<file path="src/rtl/pattern_tx_pkg.sv">
// Shared types and default parameter values for the pattern transmitter.
package pattern_tx_pkg;

    localparam int         PAT_W_DEFAULT   = 4;
    localparam int         CNT_W_DEFAULT   = 4;
    localparam int         GAP_DEFAULT     = 1;
    localparam logic [3:0] DEF_PAT_DEFAULT = 4'b1010;

    typedef enum logic [1:0] {
        S_IDLE,
        S_SEND,
        S_GAP,
        S_DONE
    } state_t;

endpackage

</file>
<file path="src/rtl/pattern_tx_if.sv">
// Control/status bundle between a requester (master) and the pattern transmitter (slave).
interface pattern_tx_if
    import pattern_tx_pkg::*;
#(
    parameter int PAT_W = PAT_W_DEFAULT,
    parameter int CNT_W = CNT_W_DEFAULT
) ();

    logic             start;
    logic             use_def;
    logic [PAT_W-1:0] pattern;
    logic [CNT_W-1:0] count;
    logic             abort;
    logic             x;
    logic             x_valid;
    logic             busy;
    logic             done;

    modport master (
        output start, use_def, pattern, count, abort,
        input  x, x_valid, busy, done
    );

    modport slave (
        input  start, use_def, pattern, count, abort,
        output x, x_valid, busy, done
    );

endinterface

</file>
<file path="src/rtl/pattern_tx_shreg.sv">
// Rotating MSB-first shift register that keeps a saved copy of the loaded pattern.
// Loads and reloads pre-rotate by one because the MSB is emitted in the same edge.
module pattern_tx_shreg #(
    parameter int PAT_W = 4
) (
    input  logic             clk,
    input  logic             rst,
    input  logic             load,
    input  logic             shift,
    input  logic             reload,
    input  logic [PAT_W-1:0] din,
    output logic             msb,
    output logic             first
);

    logic [PAT_W-1:0] data;
    logic [PAT_W-1:0] saved;

    // Rotate left by one; degenerates to identity when PAT_W is 1.
    function automatic logic [PAT_W-1:0] rotl(input logic [PAT_W-1:0] v);
        return (v << 1) | (v >> (PAT_W - 1));
    endfunction

    always_ff @(posedge clk or posedge rst) begin
        if (rst) begin
            data  <= '0;
            saved <= '0;
        end else if (load) begin
            saved <= din;
            data  <= rotl(din);
        end else if (reload) begin
            data <= rotl(saved);
        end else if (shift) begin
            data <= rotl(data);
        end
    end

    assign msb   = data[PAT_W-1];
    assign first = saved[PAT_W-1];

endmodule

</file>
<file path="src/rtl/pattern_tx.sv">
// Serial pattern transmitter: sends a latched pattern MSB first, a given number of
// times, with optional idle gaps between repetitions.
module pattern_tx
    import pattern_tx_pkg::*;
#(
    parameter int               PAT_W   = PAT_W_DEFAULT,
    parameter int               CNT_W   = CNT_W_DEFAULT,
    parameter int               GAP     = GAP_DEFAULT,
    parameter logic [PAT_W-1:0] DEF_PAT = PAT_W'(DEF_PAT_DEFAULT)
) (
    input logic        clk,
    input logic        rst,
    pattern_tx_if.slave bus
);

    localparam int IDX_W = (PAT_W > 1) ? $clog2(PAT_W) : 1;
    localparam int GAP_W = (GAP > 1) ? $clog2(GAP) : 1;
    localparam logic [IDX_W-1:0] LAST_IDX  = IDX_W'(PAT_W - 1);
    localparam logic [GAP_W-1:0] LAST_GAP  = GAP_W'((GAP > 0) ? GAP - 1 : 0);
    localparam bit               BACK2BACK = (GAP == 0);

    state_t           state;
    logic [IDX_W-1:0] bit_idx;
    logic [CNT_W-1:0] reps;
    logic [GAP_W-1:0] gap_cnt;
    logic             x_q;
    logic             valid_q;
    logic             busy_q;
    logic             done_q;

    logic [PAT_W-1:0] sel_pat;
    logic             at_last;
    logic             more_reps;
    logic             sh_load;
    logic             sh_shift;
    logic             sh_reload;
    logic             sh_msb;
    logic             sh_first;

    // Shift register strobes mirror the FSM transitions below.
    always_comb begin
        sel_pat   = bus.use_def ? DEF_PAT : bus.pattern;
        at_last   = (bit_idx == LAST_IDX);
        more_reps = (reps > CNT_W'(1));
        sh_load   = !bus.abort && (state == S_IDLE) && bus.start && (bus.count != '0);
        sh_shift  = !bus.abort && (state == S_SEND) && !at_last;
        sh_reload = !bus.abort &&
                    (((state == S_SEND) && at_last && more_reps && BACK2BACK) ||
                     ((state == S_GAP) && (gap_cnt == LAST_GAP)));
    end

    pattern_tx_shreg #(.PAT_W(PAT_W)) u_shreg (
        .clk    (clk),
        .rst    (rst),
        .load   (sh_load),
        .shift  (sh_shift),
        .reload (sh_reload),
        .din    (sel_pat),
        .msb    (sh_msb),
        .first  (sh_first)
    );

    // Outputs default low each cycle; only SEND-bound transitions raise x_valid.
    always_ff @(posedge clk or posedge rst) begin
        if (rst) begin
            state   <= S_IDLE;
            bit_idx <= '0;
            reps    <= '0;
            gap_cnt <= '0;
            x_q     <= 1'b0;
            valid_q <= 1'b0;
            busy_q  <= 1'b0;
            done_q  <= 1'b0;
        end else begin
            x_q     <= 1'b0;
            valid_q <= 1'b0;
            done_q  <= 1'b0;
            if (bus.abort) begin
                state   <= S_IDLE;
                bit_idx <= '0;
                reps    <= '0;
                gap_cnt <= '0;
                busy_q  <= 1'b0;
            end else begin
                case (state)
                    S_IDLE: begin
                        if (bus.start) begin
                            busy_q  <= 1'b1;
                            bit_idx <= '0;
                            if (bus.count != '0) begin
                                state   <= S_SEND;
                                reps    <= bus.count;
                                x_q     <= sel_pat[PAT_W-1];
                                valid_q <= 1'b1;
                            end else begin
                                state  <= S_DONE;
                                done_q <= 1'b1;
                            end
                        end
                    end
                    S_SEND: begin
                        if (!at_last) begin
                            bit_idx <= bit_idx + 1'b1;
                            x_q     <= sh_msb;
                            valid_q <= 1'b1;
                        end else if (more_reps) begin
                            reps    <= reps - 1'b1;
                            bit_idx <= '0;
                            if (BACK2BACK) begin
                                x_q     <= sh_first;
                                valid_q <= 1'b1;
                            end else begin
                                state   <= S_GAP;
                                gap_cnt <= '0;
                            end
                        end else begin
                            reps   <= '0;
                            state  <= S_DONE;
                            done_q <= 1'b1;
                        end
                    end
                    S_GAP: begin
                        if (gap_cnt == LAST_GAP) begin
                            state   <= S_SEND;
                            gap_cnt <= '0;
                            x_q     <= sh_first;
                            valid_q <= 1'b1;
                        end else begin
                            gap_cnt <= gap_cnt + 1'b1;
                        end
                    end
                    S_DONE: begin
                        state  <= S_IDLE;
                        busy_q <= 1'b0;
                    end
                    default: begin
                        state  <= S_IDLE;
                        busy_q <= 1'b0;
                    end
                endcase
            end
        end
    end

    assign bus.x       = x_q;
    assign bus.x_valid = valid_q;
    assign bus.busy    = busy_q;
    assign bus.done    = done_q;

endmodule

</file>
<file path="src/flat_wrapper.sv">
// flat-port wrapper written by rule: the top's interface ports become plain ports
module pattern_tx_flat import pattern_tx_pkg::*;
#(
    parameter int               PAT_W   = PAT_W_DEFAULT,
    parameter int               CNT_W   = CNT_W_DEFAULT,
    parameter int               GAP     = GAP_DEFAULT,
    parameter logic [PAT_W-1:0] DEF_PAT = PAT_W'(DEF_PAT_DEFAULT)
)
  (clk, rst, bus_start, bus_use_def, bus_pattern, bus_count, bus_abort, bus_x, bus_x_valid, bus_busy, bus_done);
  pattern_tx_if #(.PAT_W(PAT_W), .CNT_W(CNT_W)) bus_i ();
  input logic clk;
  input logic rst;
  input wire logic [$bits(bus_i.start)-1:0] bus_start;
  input wire logic [$bits(bus_i.use_def)-1:0] bus_use_def;
  input wire logic [$bits(bus_i.pattern)-1:0] bus_pattern;
  input wire logic [$bits(bus_i.count)-1:0] bus_count;
  input wire logic [$bits(bus_i.abort)-1:0] bus_abort;
  output wire logic [$bits(bus_i.x)-1:0] bus_x;
  output wire logic [$bits(bus_i.x_valid)-1:0] bus_x_valid;
  output wire logic [$bits(bus_i.busy)-1:0] bus_busy;
  output wire logic [$bits(bus_i.done)-1:0] bus_done;
  assign bus_i.start = bus_start;
  assign bus_i.use_def = bus_use_def;
  assign bus_i.pattern = bus_pattern;
  assign bus_i.count = bus_count;
  assign bus_i.abort = bus_abort;
  assign bus_x = bus_i.x;
  assign bus_x_valid = bus_i.x_valid;
  assign bus_busy = bus_i.busy;
  assign bus_done = bus_i.done;
  pattern_tx #(.PAT_W(PAT_W), .CNT_W(CNT_W), .GAP(GAP), .DEF_PAT(DEF_PAT)) u_core (.clk(clk), .rst(rst), .bus(bus_i));
endmodule
</file>
<file path="config.mk">
export PLATFORM = ihp-sg13g2
export DESIGN_NAME = pattern_tx_flat
export DESIGN_NICKNAME = d
export VERILOG_FILES = /design/src/rtl/pattern_tx_pkg.sv /design/src/rtl/pattern_tx_if.sv /design/src/rtl/pattern_tx_shreg.sv /design/src/rtl/pattern_tx.sv /design/src/flat_wrapper.sv
export SDC_FILE = /design/constraint.sdc
export NUM_CORES = 1
export LEC_CHECK = 0
export BUFFER_PORTS_ARGS = -buffer_cell sg13g2_buf_2
export CAP_MARGIN = 20
export CELL_PAD_IN_SITES_DETAIL_PLACEMENT = 2
export CELL_PAD_IN_SITES_GLOBAL_PLACEMENT = 2
export CORE_MARGIN = 24
export CORE_UTILIZATION = 40
export DETAILED_ROUTE_END_ITERATION = 7
export HOLD_SLACK_MARGIN = 0.15
export PLACE_DENSITY_LB_ADDON = 0.25
export SLEW_MARGIN = 40
export SYNTH_ARGS = -nofsm -noshare
export SYNTH_HDL_FRONTEND = slang
export SYNTH_SLANG_ARGS = --single-unit
export TNS_END_PERCENT = 1
</file>
<file path="constraint.sdc">
create_clock -name clk -period 2.3 [get_ports clk]
set_clock_uncertainty 0.15 [all_clocks]
set_input_delay 0.115 -clock clk [delete_from_list [all_inputs] [get_ports clk]]
set_output_delay 0.115 -clock clk [all_outputs]
set_load 0.02 [all_outputs]
</file>
Word level (Yosys, flattened, before mapping)
Cells that the tools add are included.
Storage, ports and cells
  word-level logic and storage cells: 96
  register bits after elaboration: 21
  output and inout port bits: 4
  input port bits: 13
Cells by class
  $add $sub $neg: 3
  order comparisons: 1
  bitwise operators: 4
  eq/ne operators: 10
  reductions and logical operators: 20
  mux-type cells: 48
Operator list (count)
  2-to-1 mux 4 bit: 9
  2-to-1 mux 1 bit: 22
  2-to-1 mux 2 bit: 9
  OR 4 x 1 -> 4 bit: 3
  nonzero test 3 bit: 4
  inequality test 3 bit (second input constant): 3
  AND reduction 3 bit: 3
  one-hot mux 2 bit (4 select lines): 1
  one-hot mux 4 bit (2 select lines): 1
  logical AND 1 bit: 7
  equality test 2 bit (second input constant): 3
  inequality test 3 x 2 -> 1 bit (second input constant): 2
  one-hot mux 1 bit (2 select lines): 3
  one-hot mux 1 bit (3 select lines): 2
  greater-than comparator 4 x 1 -> 1 bit (second input constant): 1
  inequality test 4 bit (second input constant): 1
  one-hot mux 2 bit (2 select lines): 1
  AND reduction 4 bit: 1
  nonzero test 4 bit: 1
  subtractor 4 x 1 -> 4 bit (second input constant): 1
  adder 2 x 1 -> 2 bit (second input constant): 1
  equality test 2 x 1 -> 1 bit (second input constant): 1
  zero test 1 bit: 2
  zero test 2 bit: 1
  3 further kinds: 3

Depth between registers and ports, before layout
Gate-level depths: netlist of run 1.
  depth after elaboration: 6
  depth in mapped cells: 7
  gate-level depth less buffers: 5

Cells and area by module
A second synthesis of run 1 with hierarchy kept.
Unflattened totals
  cell total of the unflattened synthesis: 130
  area total of the unflattened synthesis: 2006.5 um^2
Modules (own cells, without submodules)
  pattern_tx: area an instance 1329.9 um^2, seq. area each 587.9 um^2, cells an instance 90, instances 1
  pattern_tx_shreg: area an instance 676.6 um^2, seq. area each 391.9 um^2, cells an instance 40, instances 1

Least setup slack after synthesis of run 1
Ideal clock, no wire load.
  path kind: reg-to-reg
  start: register u_core.state[1]
  end: register u_core.u_shreg.data[1]
  data arrival time: 0.859 ns
  clock period less this slack: 1.131 ns
  library setup time: 0.122 ns
  required time: 2.028 ns
  setup slack: 1.169 ns
  cell stages (with the launch flop): 7
  buffers on the path: 1
  cell sequence: dfrbpq_1 -> nor2b_1 -> and2_1 -> buf_1 -> mux2_1 -> a21oi_1 -> o21ai_1
Between the ends
  cells in the longest elaborated chain, start to end: 5
  elaborated cells between the ends (all ways): 13
  those cells by class: 2 x eq/ne; 2 x mux; 9 x reduce/logical
Ends and longest elaborated chain
  from (decl): line pattern_tx.sv:22  | state_t state;
  from (signal assigned): line pattern_tx.sv:66  | state <= S_IDLE;
  from (signal assigned): line pattern_tx.sv:79  | state <= S_IDLE;
  from (signal assigned): line pattern_tx.sv:91  | state <= S_SEND;
  equality test 2 bit or zero test 2 bit (tied branches): line pattern_tx.sv:49, pattern_tx.sv:45
  logical AND 1 bit (on tied branches): line pattern_tx.sv:49, pattern_tx.sv:45
  logical AND 1 bit (on tied branches): line pattern_tx.sv:47, pattern_tx.sv:45
  2-to-1 mux 4 bit or logical AND 1 bit (tied branches): line pattern_tx_shreg.sv:31, pattern_tx.sv:45
  2-to-1 mux 4 bit or nonzero test 3 bit (tied branches)
  to (signal assigned): line pattern_tx_shreg.sv:30  | data <= rotl(din);
  to (signal assigned): line pattern_tx_shreg.sv:32  | data <= rotl(saved);
  to (signal assigned): line pattern_tx_shreg.sv:34  | data <= rotl(data);
  to (decl): line pattern_tx_shreg.sv:16  | logic [PAT_W-1:0] data;
Parallel ways exist; a longest one is shown, timed or not.
A chain may end at the register's enable or synchronous reset.

Worst setup path after layout of run 1
  start: input bus_start
  end: register u_core.u_shreg.data[3]
Between the ends
  cells in the longest elaborated chain, start to end: 3
  elaborated cells between the ends (all ways): 4
  those cells by class: 1 x mux; 3 x reduce/logical
Ends and longest elaborated chain
  from (decl): line flat_wrapper.sv:13  | input wire logic [$bits(bus_i.start)-1:0] bus_start;
  logical AND 1 bit * (2 in series): line pattern_tx.sv:45  | sh_load = !bus.abort && (state == S_IDLE) && bus.start && (bus.count != '0);
  nonzero test 3 bit (no source line) or 2-to-1 mux 4 bit (tied branches)
Mark *: on every way between the ends. The rest lies on a longest branch, timed or not.

==> flow_summary.yaml, run 1 <==
timing:
  rsz0062_at_grt: "no"
  relSlewSlack: 0.8383
  final-setup-viol-count: 0
  max_freq_mhz: 528.5
  worst_slew_pin_slew_ns: 0.4054
  slew_viol_final: 0
  hold_viol_final: 0
  timing.final.crit_share: 0.8227
  fin_crit_ns: 1.892
  finalSetupTns_ns: 0
  drv_fanout: 0
floorplanning:
  die_w_um: 117.2
  num_rows: 17
  core-area_mm2: 0.004442
  initial_core_util: 0.4318
  die_y_um: 117.2
  taps: 0
  die_area_mm2: 0.01375
  io_pins: 17
power_and_ir_drop:
  power_density_mw_per_mm2: 346.9
  switchingPower_w: 0.0001587
  total_power_w: 0.0008020
  swShare: 0.1979
  combPwrFrac: 0.161
  ir_drop_mv: 2.723
  p_seq_frac: 0.694
  clockPowerShare: 0.145
  power.leakage_nw: 142.1
  intPower_w: 0.0006431
synth:
  synth_top_area_frac: 0.5109
  synth_fp_nets: 128
  ys_ff_latch: 20
  syn_inst: 115
  ys_seq_area_frac: 0.5109
  ys.flop_type: "dfrbpq_1"
  synthMuxAreaShare: 0.02838
  avgSynthCellArea_um2: 16.68
  synth_area_leaders: "dfrbpq_1 (51%), o21ai_1 (7.1%), a21oi_1 (5.7%)"
  ys_warn_count: 1
  synth_compound_area_frac: 0.2015
  yosysMostFrequentCell: "dfrbpq_1"
  synth-simple-area-share: 0.1835
  yosys.area.top_type: "dfrbpq_1"
  netlist-cell-type-count: 29
  synth_xor_area_frac: 0
  synth_comb_area_leader: "compound AO/OA/AOI/OAI gates"
  synthTopCellsByCount: "dfrbpq_1 (20), o21ai_1 (15), a21oi_1 (12), inv_1 (9), nor2_1 (8)"
  netlist_area_mm2: 0.001918
worst_setup_path:
  critical_path_class: "in2reg"
  cp-end-kind: "flop"
  cpMaxStageDelayCell: "dlygate4sd3_1"
  ff2ff_setup_slack_ns: 0.57
  cp_max_fo: 7
  path_buf_inv: 4
  cp_slowest_stage_delay_ns: 0.43
  cp.arrival_ns: 1.79
  required_ns: 2.20
  path_cells: "dlygate4sd3_1 > buf_2 > nor2b_2 > nand3_1 > buf_1 > nor3_1 > dlygate4sd3_1 > a21oi_1 > o21ai_1"
  crit_top_cell: "dlygate4sd3_1"
  startpoint_type: "input pin"
  cp_top_family: "buffers and inverters"
clock_network:
  cts_root_buf: "buf_2"
  ctsResizeCount: 0
  tritoncts: "done"
  cts_buffers: 5
  clk_pin_slew_ns: 0.06
  insertion_delay_ns: 0.19
  ctsLongestPathBuffers: 2
  cts_sinks: 20
  htree_levels: 2
  cts_setup_buffers: 0
placement:
  dpl.hpwl_um: 3110
  gp_congestion: 0.4835
  port_buffers: 16
layout:
  diodes: 0
  num-fill-cells: 288
  multiInputGateArea_um2: 792.9
  drive_gt1_frac: 0.1722
  syn2layout_area_growth_pct: 20.53
  seqCellArea_um2: 979.8
  final_net_count: 166
detailed_routing:
  drc: 0
  drt.antenna.violating_nets: 0
  initialDrtViolationCount: 58
  wl_per_cell_um: 28.19
  vias_per_cell: 6.331
  wl_um: 4257
  routed-via-count: 956
  drt-pass1-iter-count: 4
grt:
  overflow: 0
  grt_max_degree: 9
  grt_first_pass_wirelength_um: 7056
  antenna_found_initial: 0
  gr-usage-all-layers: 0.04572
  grt_pass1_vias: 1063
worst_hold_path:
  hp-class: "reg2reg"
flow_run:
  drv_cap: 0
run_status:
  status: "finished, final reports clean"
worst register-to-register path, stage by stage, from the launching register on:
cell and delay (ns):
dfrbpq_1 0.26, nor2_2 0.11, nand3_1 0.20, buf_1 0.18, nor3_1 0.12, dlygate4sd3_1 0.43, a21oi_1 0.05, o21ai_1 0.11
metrics by stage:
stage | setup slack (ns) | instances | instance area (µm²) | hold WS (ns) | util
floorplan | 1.169 | 115 | 1918 | 0.07006 | -
global placement | 0.9908 | 131 | 2021 | 0.1330 | 0.4551
detailed placement | 0.9512 | 131 | 2021 | 0.1361 | 0.4551
CTS | 0.4662 | 151 | 2312 | 0.1575 | 0.5204
global route | 0.2939 | 151 | 2312 | 0.1881 | 0.5204
finish | 0.4077 | 151 | 2312 | 0.1666 | 0.5204
power groups by stage:
| stage | sequential [W] | combinational [W] | clock (W) |
|---|---|---|---|
| 2_1_floorplan | 0.000560 | 0.0000824 | 0 |
| 3_3_place_gp | 0.000564 | 0.000107 | 0 |
| 3_5_place_dp | 0.000565 | 0.000110 | 0 |
| 4_1_cts | 0.000557 | 0.000129 | 0.000120 |
| 5_1_grt | 0.000561 | 0.000144 | 0.000135 |
| 6_report | 0.000557 | 0.000129 | 0.000116 |
cell families (layout without fill, tap and decap cells):
kind of cell,count (synthesis),in the layout
flip-flops,20,20
multiplexers,3,3
AO/OA/AOI/OAI,38,38
AND/OR/NAND/NOR,39,39
buffers and inverters,15,51
flip-flops by register name (all words and copies together) (netlist names):
register	cells
u_core.bus.busy	1
u_core.reps	4
u_core.bus.x	1
u_core.bus.done	1
u_core.state	2
u_core.u_shreg.saved	4
u_core.u_shreg.data	4
u_core.bit_idx	2
u_core.bus.x_valid	1
layer usage:
| layer | up-vias | track usage | routed length [µm] | share of wire |
|---|---|---|---|---|
| Metal4 | 0 | 0 | 80 | 0.019 |
| Metal1 | 491 | - | - | - |
| Metal2 | 450 | 0.1195 | 2348 | 0.55 |
| Metal3 | 15 | 0.06915 | 1828 | 0.43 |
| Metal5 | - | 0 | 0 | 0 |
what timing repair did:
item	4_1_cts	5_1_grt
hold endpoints to repair	22	0
setup endpoints to repair	0	0
hold buffers	15	0
cell type report:
cell class / instances / area share
sequential: 20 / 0.4239
multi-input combinational: 80 / 0.3430
timing repair buffer: 36 / 0.1845
inverter: 10 / 0.02904
clock buffer: 5 / 0.01962
final timing paths:
check / from / to / depth (start not counted)
worst max-delay path: bus_start / u_core.u_shreg.data[3] / 9
worst min-delay path: u_core.u_shreg.saved[2] / u_core.u_shreg.saved[2] / 1
worst max register to register: u_core.state[1] / u_core.u_shreg.data[3] / 7
worst min register to register: u_core.u_shreg.saved[2] / u_core.u_shreg.saved[2] / 1
max in group asynchronous: rst / u_core.reps[1] / 4
min in group asynchronous: rst / u_core.u_shreg.data[3] / 3
layout by cell type, fill, tap and decap left out, types with 3 or more instances in the layout:
cell           instances
a21o_1                 4
a21oi_1               12
a22oi_1                3
buf_1                  5
buf_2                 21
dfrbpq_1              20
dlygate4sd3_1         15
inv_1                  9
mux2_1                 3
nand2_1                7
nand2b_1               3
nand3_1                3
nor2_1                 8
nor3_1                 6
o21ai_1               15
Power figures use the tool's default switching activity.
==> run 2, diff against run 1 <==
--- a/config.mk
+++ b/config.mk
@@ -5,12 +5,14 @@
 export SDC_FILE = /design/constraint.sdc
 export NUM_CORES = 1
 export LEC_CHECK = 0
+export ABC_AREA = 1
 export BUFFER_PORTS_ARGS = -buffer_cell sg13g2_buf_2
 export CAP_MARGIN = 20
 export CELL_PAD_IN_SITES_DETAIL_PLACEMENT = 2
 export CELL_PAD_IN_SITES_GLOBAL_PLACEMENT = 2
+export CORE_ASPECT_RATIO = 0.75
 export CORE_MARGIN = 24
-export CORE_UTILIZATION = 40
+export CORE_UTILIZATION = 31
 export DETAILED_ROUTE_END_ITERATION = 7
 export HOLD_SLACK_MARGIN = 0.15
 export PLACE_DENSITY_LB_ADDON = 0.25
==> constraint.sdc (replaced) <==
create_clock -name clk -period 1.7 [get_ports clk]
set_clock_uncertainty 0.15 [all_clocks]
set_input_delay 0.085 -clock clk [delete_from_list [all_inputs] [get_ports clk]]
set_output_delay 0.085 -clock clk [all_outputs]
set_load 0.02 [all_outputs]
==> run 2 against run 1 <==
Compared with the run above: sequential cell count stayed put; first-iteration DRC count is 6.9% higher; final cell count is 25% higher; worst setup slack worse by 0.040 ns; cell area is 6.6% higher; power is 110% higher; critical path type unchanged; critical endpoint is now u_core.reps[2]; highest routed layer unchanged.
==> flow_summary.yaml, run 2 <==
floorplanning:
  die_area_mm2: 0.01653
  num_rows: 17
  io_pins: 17
  core-area_mm2: 0.005953
  die_y_um: 117.5
  taps: 0
  initial_core_util: 0.3356
  die_w_um: 140.7
timing:
  worst_slew_pin_slew_ns: 0.2708
  drv_fanout: 0
  max_freq_mhz: 750.6
  relSlewSlack: 0.8920
  final-setup-viol-count: 0
  fin_crit_ns: 1.332
  rsz0062_at_grt: "no"
  timing.final.crit_share: 0.7836
  slew_viol_final: 0
  hold_viol_final: 0
  setup_slack_ns: 0.3678
  finalSetupTns_ns: 0
detailed_routing:
  initialDrtViolationCount: 62
  vias_per_cell: 5.723
  drt.antenna.violating_nets: 0
  drt-pass1-iter-count: 4
  drc: 0
  wl_per_cell_um: 24.91
  wl_um: 4684
  routed-via-count: 1076
synth:
  synth_area_leaders: "dfrbpq_1 (49%), nand2_1 (19%), o21ai_1 (7.7%)"
  synthTopCellsByCount: "nand2_1 (53), inv_1 (21), dfrbpq_1 (20), o21ai_1 (17), nor2_1 (10)"
  ys.flop_type: "dfrbpq_1"
  ys_ff_latch: 20
  synth_fp_nets: 163
  yosys.area.top_type: "dfrbpq_1"
  synth_top_area_frac: 0.4905
  syn_inst: 150
  avgSynthCellArea_um2: 13.32
  netlist-cell-type-count: 18
  ys_warn_count: 1
  netlist_area_mm2: 0.001998
  yosysMostFrequentCell: "nand2_1"
  ys_seq_area_frac: 0.4905
layout:
  stdcell_area_mm2: 0.002464
  final_net_count: 203
  final_cell_mix: "nand2_1 (52), inv_1 (20), dfrbpq_1 (20)"
  drive_gt1_frac: 0.1649
  layout.cells.non_filler: 188
  syn2layout_area_growth_pct: 23.34
  final_common_cell: "nand2_1"
  top_regs: "u_core.reps (4), u_core.u_shreg.data (4), u_core.u_shreg.saved (4)"
  diodes: 0
placement:
  dp.cells: 170
  gp_congestion: 0.5148
  dpl.hpwl_um: 3721
  port_buffers: 16
  place_ws_ns: 0.4697
  placed_area_mm2: 0.002172
power_and_ir_drop:
  clockPowerShare: 0.127
  power_density_mw_per_mm2: 682.4
  p_seq_frac: 0.583
  power.leakage_nw: 225.0
  switchingPower_w: 0.0004869
  swShare: 0.2896
  ir_drop_mv: 7.866
  combPwrFrac: 0.290
  intPower_w: 0.001194
clock_network:
  cts_root_buf: "buf_4"
  ctsLongestPathBuffers: 2
  clk_pin_slew_ns: 0.04
  htree_levels: 2
  cts_setup_buffers: 0
  cts_buffers: 5
  cts_sinks: 20
  insertion_delay_ns: 0.18
  tritoncts: "done"
worst_hold_path:
  hp-class: "in2reg"
flow_run:
  drv_cap: 0
grt:
  gr-usage-all-layers: 0.04074
  grt_max_degree: 9
  grt_first_pass_wirelength_um: 7560
  antenna_found_initial: 0
  grt_pass1_vias: 1196
  overflow: 0
worst_setup_path:
  path_buf_inv: 3
  crit_top_cell: "nand2_1"
  startpoint_type: "input pin"
  cp.arrival_ns: 1.25
  cp_top_family: "simple AND/OR/NAND/NOR gates"
  cp_max_fo: 7
  cp_slowest_stage_delay_ns: 0.36
  required_ns: 1.62
  cpMaxStageDelayCell: "dlygate4sd3_1"
  path_cells: "dlygate4sd3_1 > buf_2 > inv_2 > nand3_1 > nor2_1 > nand2_1 > o21ai_1 > nand2_1 > nand2_1"
  critical_path_class: "in2reg"
  cp-end-kind: "flop"
run_status:
  status: "finished, final reports clean"
## run 2: changes by cell type in the layout (fill, tap and decap cells not counted), sizes merged, moves of 2 or more
cell         change
o21ai            +2
dlygate4sd3      -2
a221oi           -2
a22oi            -3
nor4             -2
a21o             -4
mux2             -3
nor3             -3
a21oi           -12
nor2             +3
inv             +13
nand2           +47
nand3            +6
## run 2: worst register-to-register path: cells and delay by family (launching register included)
| family | cells | stage delay (ns) |
|---|---|---|
| and+or+nand+nor | 7 | 0.64 |
| buffers and inverters | 1 | 0.10 |
| DFF | 1 | 0.25 |
## run 2: worst paths after layout
check	slack (ns)	depth (start not counted)	end	startpoint
max in group asynchronous	0.63	4	u_core.u_shreg.data[2]	rst
min reg2reg	0.15	2	u_core.u_shreg.data[0]	u_core.u_shreg.data[0]
min in group asynchronous	0.47	3	u_core.reps[2]	rst
max	0.37	9	u_core.reps[2]	bus_abort
max reg2reg	0.45	8	u_core.u_shreg.data[2]	u_core.state[1]
min	0.12	6	u_core.u_shreg.saved[1]	bus_count[3]
## run 2: final cells by class
type	instances	area, µm²
repair buffers	33	388.3
fillers	419	3489
inverters	23	134.3
flip-flops and latches	20	979.8
clock buffers	5	72.58
multi-input cells	107	889.1
## run 2: timing repair
item,in CTS,in global routing
hold buffers,14,0
gates resized for setup,0,3
endpoints found under the setup margin,0,3
endpoints found under the hold margin,21,0
## run 2: through the flow
stage          utilization  hold WS [ns]  power (W)
2_1_floorplan            -       0.04609   0.001292
3_3_place_gp        0.3648        0.1277   0.001427
3_5_place_dp        0.3648        0.1336   0.001452
4_1_cts             0.4154        0.1570   0.001696
5_1_grt             0.4139        0.1495   0.001792
6_report            0.4139        0.1217   0.001681
## run 2: power by group through the flow
stage / Sequential [W] / Combinational, W / Clock [W]
2_1_floorplan: 0.000980 / 0.000312 / 0
3_3_place_gp: 0.000977 / 0.000451 / 0
3_5_place_dp: 0.000987 / 0.000465 / 0
4_1_cts: 0.000981 / 0.000495 / 0.000221
5_1_grt: 0.000998 / 0.000557 / 0.000237
6_report: 0.000980 / 0.000487 / 0.000214
## run 2: cell families after synthesis
logic type	share of synthesized area
simple gates	0.3497
buf+inv	0.06630
flops	0.4905
compound gates	0.08629
xor+xnor	0.007266
## run 2: metal layers
| metal | wire length [µm] | global-route usage |
|---|---|---|
| Metal5 | 0 | 0 |
| Metal4 | 56 | 0 |
| Metal3 | 2375 | 0.07501 |
| Metal2 | 2252 | 0.08909 |
==> run 3, diff against run 2 <==
==> constraint.sdc (replaced) <==
create_clock -name clk -period 1.1 [get_ports clk]
set_clock_uncertainty 0.15 [all_clocks]
set_input_delay 0.055 -clock clk [delete_from_list [all_inputs] [get_ports clk]]
set_output_delay 0.055 -clock clk [all_outputs]
set_load 0.02 [all_outputs]
==> run 3 against run 2 <==
Compared with the run above: the run now ends with negative hold slack, negative setup slack unresolved; largest power group unchanged; non-clock buffer count grew 17; sequential cell count is the same; worst setup slack lost 0.44 ns; sequential share of layout area shrank 2.3 points; cell area grew 6.6%; power grew 66%; critical path depth shrank 2; register-to-register slack lost 0.52 ns; first-iteration DRC count grew 55%.
==> flow_summary.yaml, run 3 (synthesis gave the netlist of run 2 again) <==
detailed_routing:
  vias_per_cell: 5.678
  drt-metal2-wl_um: 2836
  wl_um: 5457
  initialDrtViolationCount: 96
  top_layer: "Metal4"
  drt-pass1-iter-count: 4
  metal4_length_um: 52
  drt.antenna.violating_nets: 0
  route.metal3.wl_um: 2567
  routed-via-count: 1164
  wl_per_cell_um: 26.62
  drc: 0
timing:
  relSlewSlack: 0.9270
  rsz0062_at_grt: "yes"
  final-setup-viol-count: 14
  drv_fanout: 0
  hold_ws_ns: -0.04519
  finalSetupTns_ns: -0.4920
  hold_viol_final: 2
  timing.final.crit_share: 1.062
  max_freq_mhz: 856.2
  slew_viol_final: 0
  fin_crit_ns: 1.168
  setup_slack_ns: -0.06792
  worst_slew_pin_slew_ns: 0.1831
worst_hold_path:
  hold_start: "bus_start"
  hp-class: "in2reg"
  whs_endpoint: "u_core.bus.busy"
  min_path_cells: 3
clock_network:
  clk_pin_slew_ns: 0.05
  tritoncts: "done"
  cts_hold_buffers: 11
  ctsLongestPathBuffers: 2
  cts_buffers: 5
  htree_levels: 2
  cts_root_buf: "buf_4"
  cts_sinks: 20
  insertion_delay_ns: 0.20
layout:
  diodes: 0
  final_net_count: 220
  syn2layout_area_growth_pct: 31.43
  drive_gt1_frac: 0.2293
  layout.cells.non_filler: 205
  num-fill-cells: 420
  final_common_cell: "nand2_1"
  top_regs: "u_core.reps (4), u_core.u_shreg.data (4), u_core.u_shreg.saved (4)"
  final_cell_mix: "nand2_1 (51), buf_2 (20), inv_1 (19)"
placement:
  dpl.hpwl_um: 3950
  port_buffers: 16
  gp_congestion: 0.5161
  dp.cells: 181
flow_run:
  drv_cap: 0
worst_setup_path:
  cp.arrival_ns: 1.10
  r2r_end: "u_core.state[1]"
  cp-end-kind: "flop"
  cp_max_fo: 5
  required_ns: 1.03
  startpoint_type: "flop"
  ff2ff_setup_slack_ns: -0.07
  critical_path_class: "reg2reg"
  rr_startpoint: "u_core.state[0]"
  rr_worst_depth: 7
grt:
  grt_max_degree: 9
  overflow: 0
  grt_pass1_vias: 1302
  grt_first_pass_wirelength_um: 8524
  gr-usage-all-layers: 0.04792
  antenna_found_initial: 0
floorplanning:
  num_rows: 17
  core-area_mm2: 0.005953
  die_area_mm2: 0.01653
  io_pins: 17
  taps: 0
  initial_core_util: 0.3356
  die_w_um: 140.7
  die_y_um: 117.5
power_and_ir_drop:
  power.leakage_nw: 216.5
  ir_drop_mv: 8.871
  total_power_w: 0.002797
  power_density_mw_per_mm2: 1065
run_status:
  failed_checks: "negative hold slack, negative setup slack"
  status: "finished with violations"
run 3: cell types whose count changed in the layout (fill, tap and decap cells not counted), sizes merged:
| cell | delta |
|---|---|
| dlygate4sd3 | -2 |
| buf | +19 |
run 3: worst max-delay path by stage:
stage,to,slack [ns],startpoint,cells past startpoint
2_1_floorplan,u_core.u_shreg.data[1],0.11,u_core.state[1],7
3_3_place_gp,u_core.u_shreg.data[3],-0.05,u_core.state[1],8
3_5_place_dp,u_core.u_shreg.data[2],-0.09,u_core.state[1],8
4_1_cts,u_core.reps[2],-0.01,u_core.state[0],7
5_1_grt,u_core.u_shreg.data[3],-0.12,u_core.state[0],7
6_report,u_core.state[1],-0.07,u_core.state[0],7
run 3: power by group:
group          switching, W  total (W)  internal [W]
clock              0.000176   0.000344      0.000167
combinational      0.000550   0.000923      0.000372
sequential         0.000136    0.00153       0.00139
run 3: critical path, cell delays in order (launching register included):
cell,delay (ns)
dfrbpq_2,0.22
inv_4,0.04
nor3_2,0.15
nand2_2,0.14
o21ai_1,0.11
buf_1,0.12
buf_1,0.07
a21oi_1,0.04
run 3: cell type report:
type	count	area (µm²)	share of cell area
repair buffers	50	506.2	0.1928
multi-input cells	107	927.2	0.3531
clock buffers	5	72.58	0.02764
inverters	23	136.1	0.05183
flip-flops and latches	20	983.4	0.3746
run 3: repair_timing:
item	CTS	global route
setup buffers	3	5
resized for setup	7	9
setup endpoints to repair	13	18
cloned	0	0
endpoints found under the hold margin	23	6
pin swaps	4	10
run 3: stage by stage:
step	utilization	worst slack, ns	hold WS (ns)	cell area (µm²)
2_1_floorplan	-	0.1117	0.01609	1998
3_3_place_gp	0.3788	-0.04567	0.1281	2255
3_5_place_dp	0.3788	-0.08817	0.1309	2255
4_1_cts	0.4297	-0.01020	-0.04782	2558
5_1_grt	0.4410	-0.1246	-0.05363	2625
6_report	0.4410	-0.06792	-0.04519	2625
run 3: routing by layer:
metal   track usage  up-vias
Metal3      0.08167       10
Metal4            0        0
Metal1            -      593
Metal5            0        -
Metal2       0.1132      561
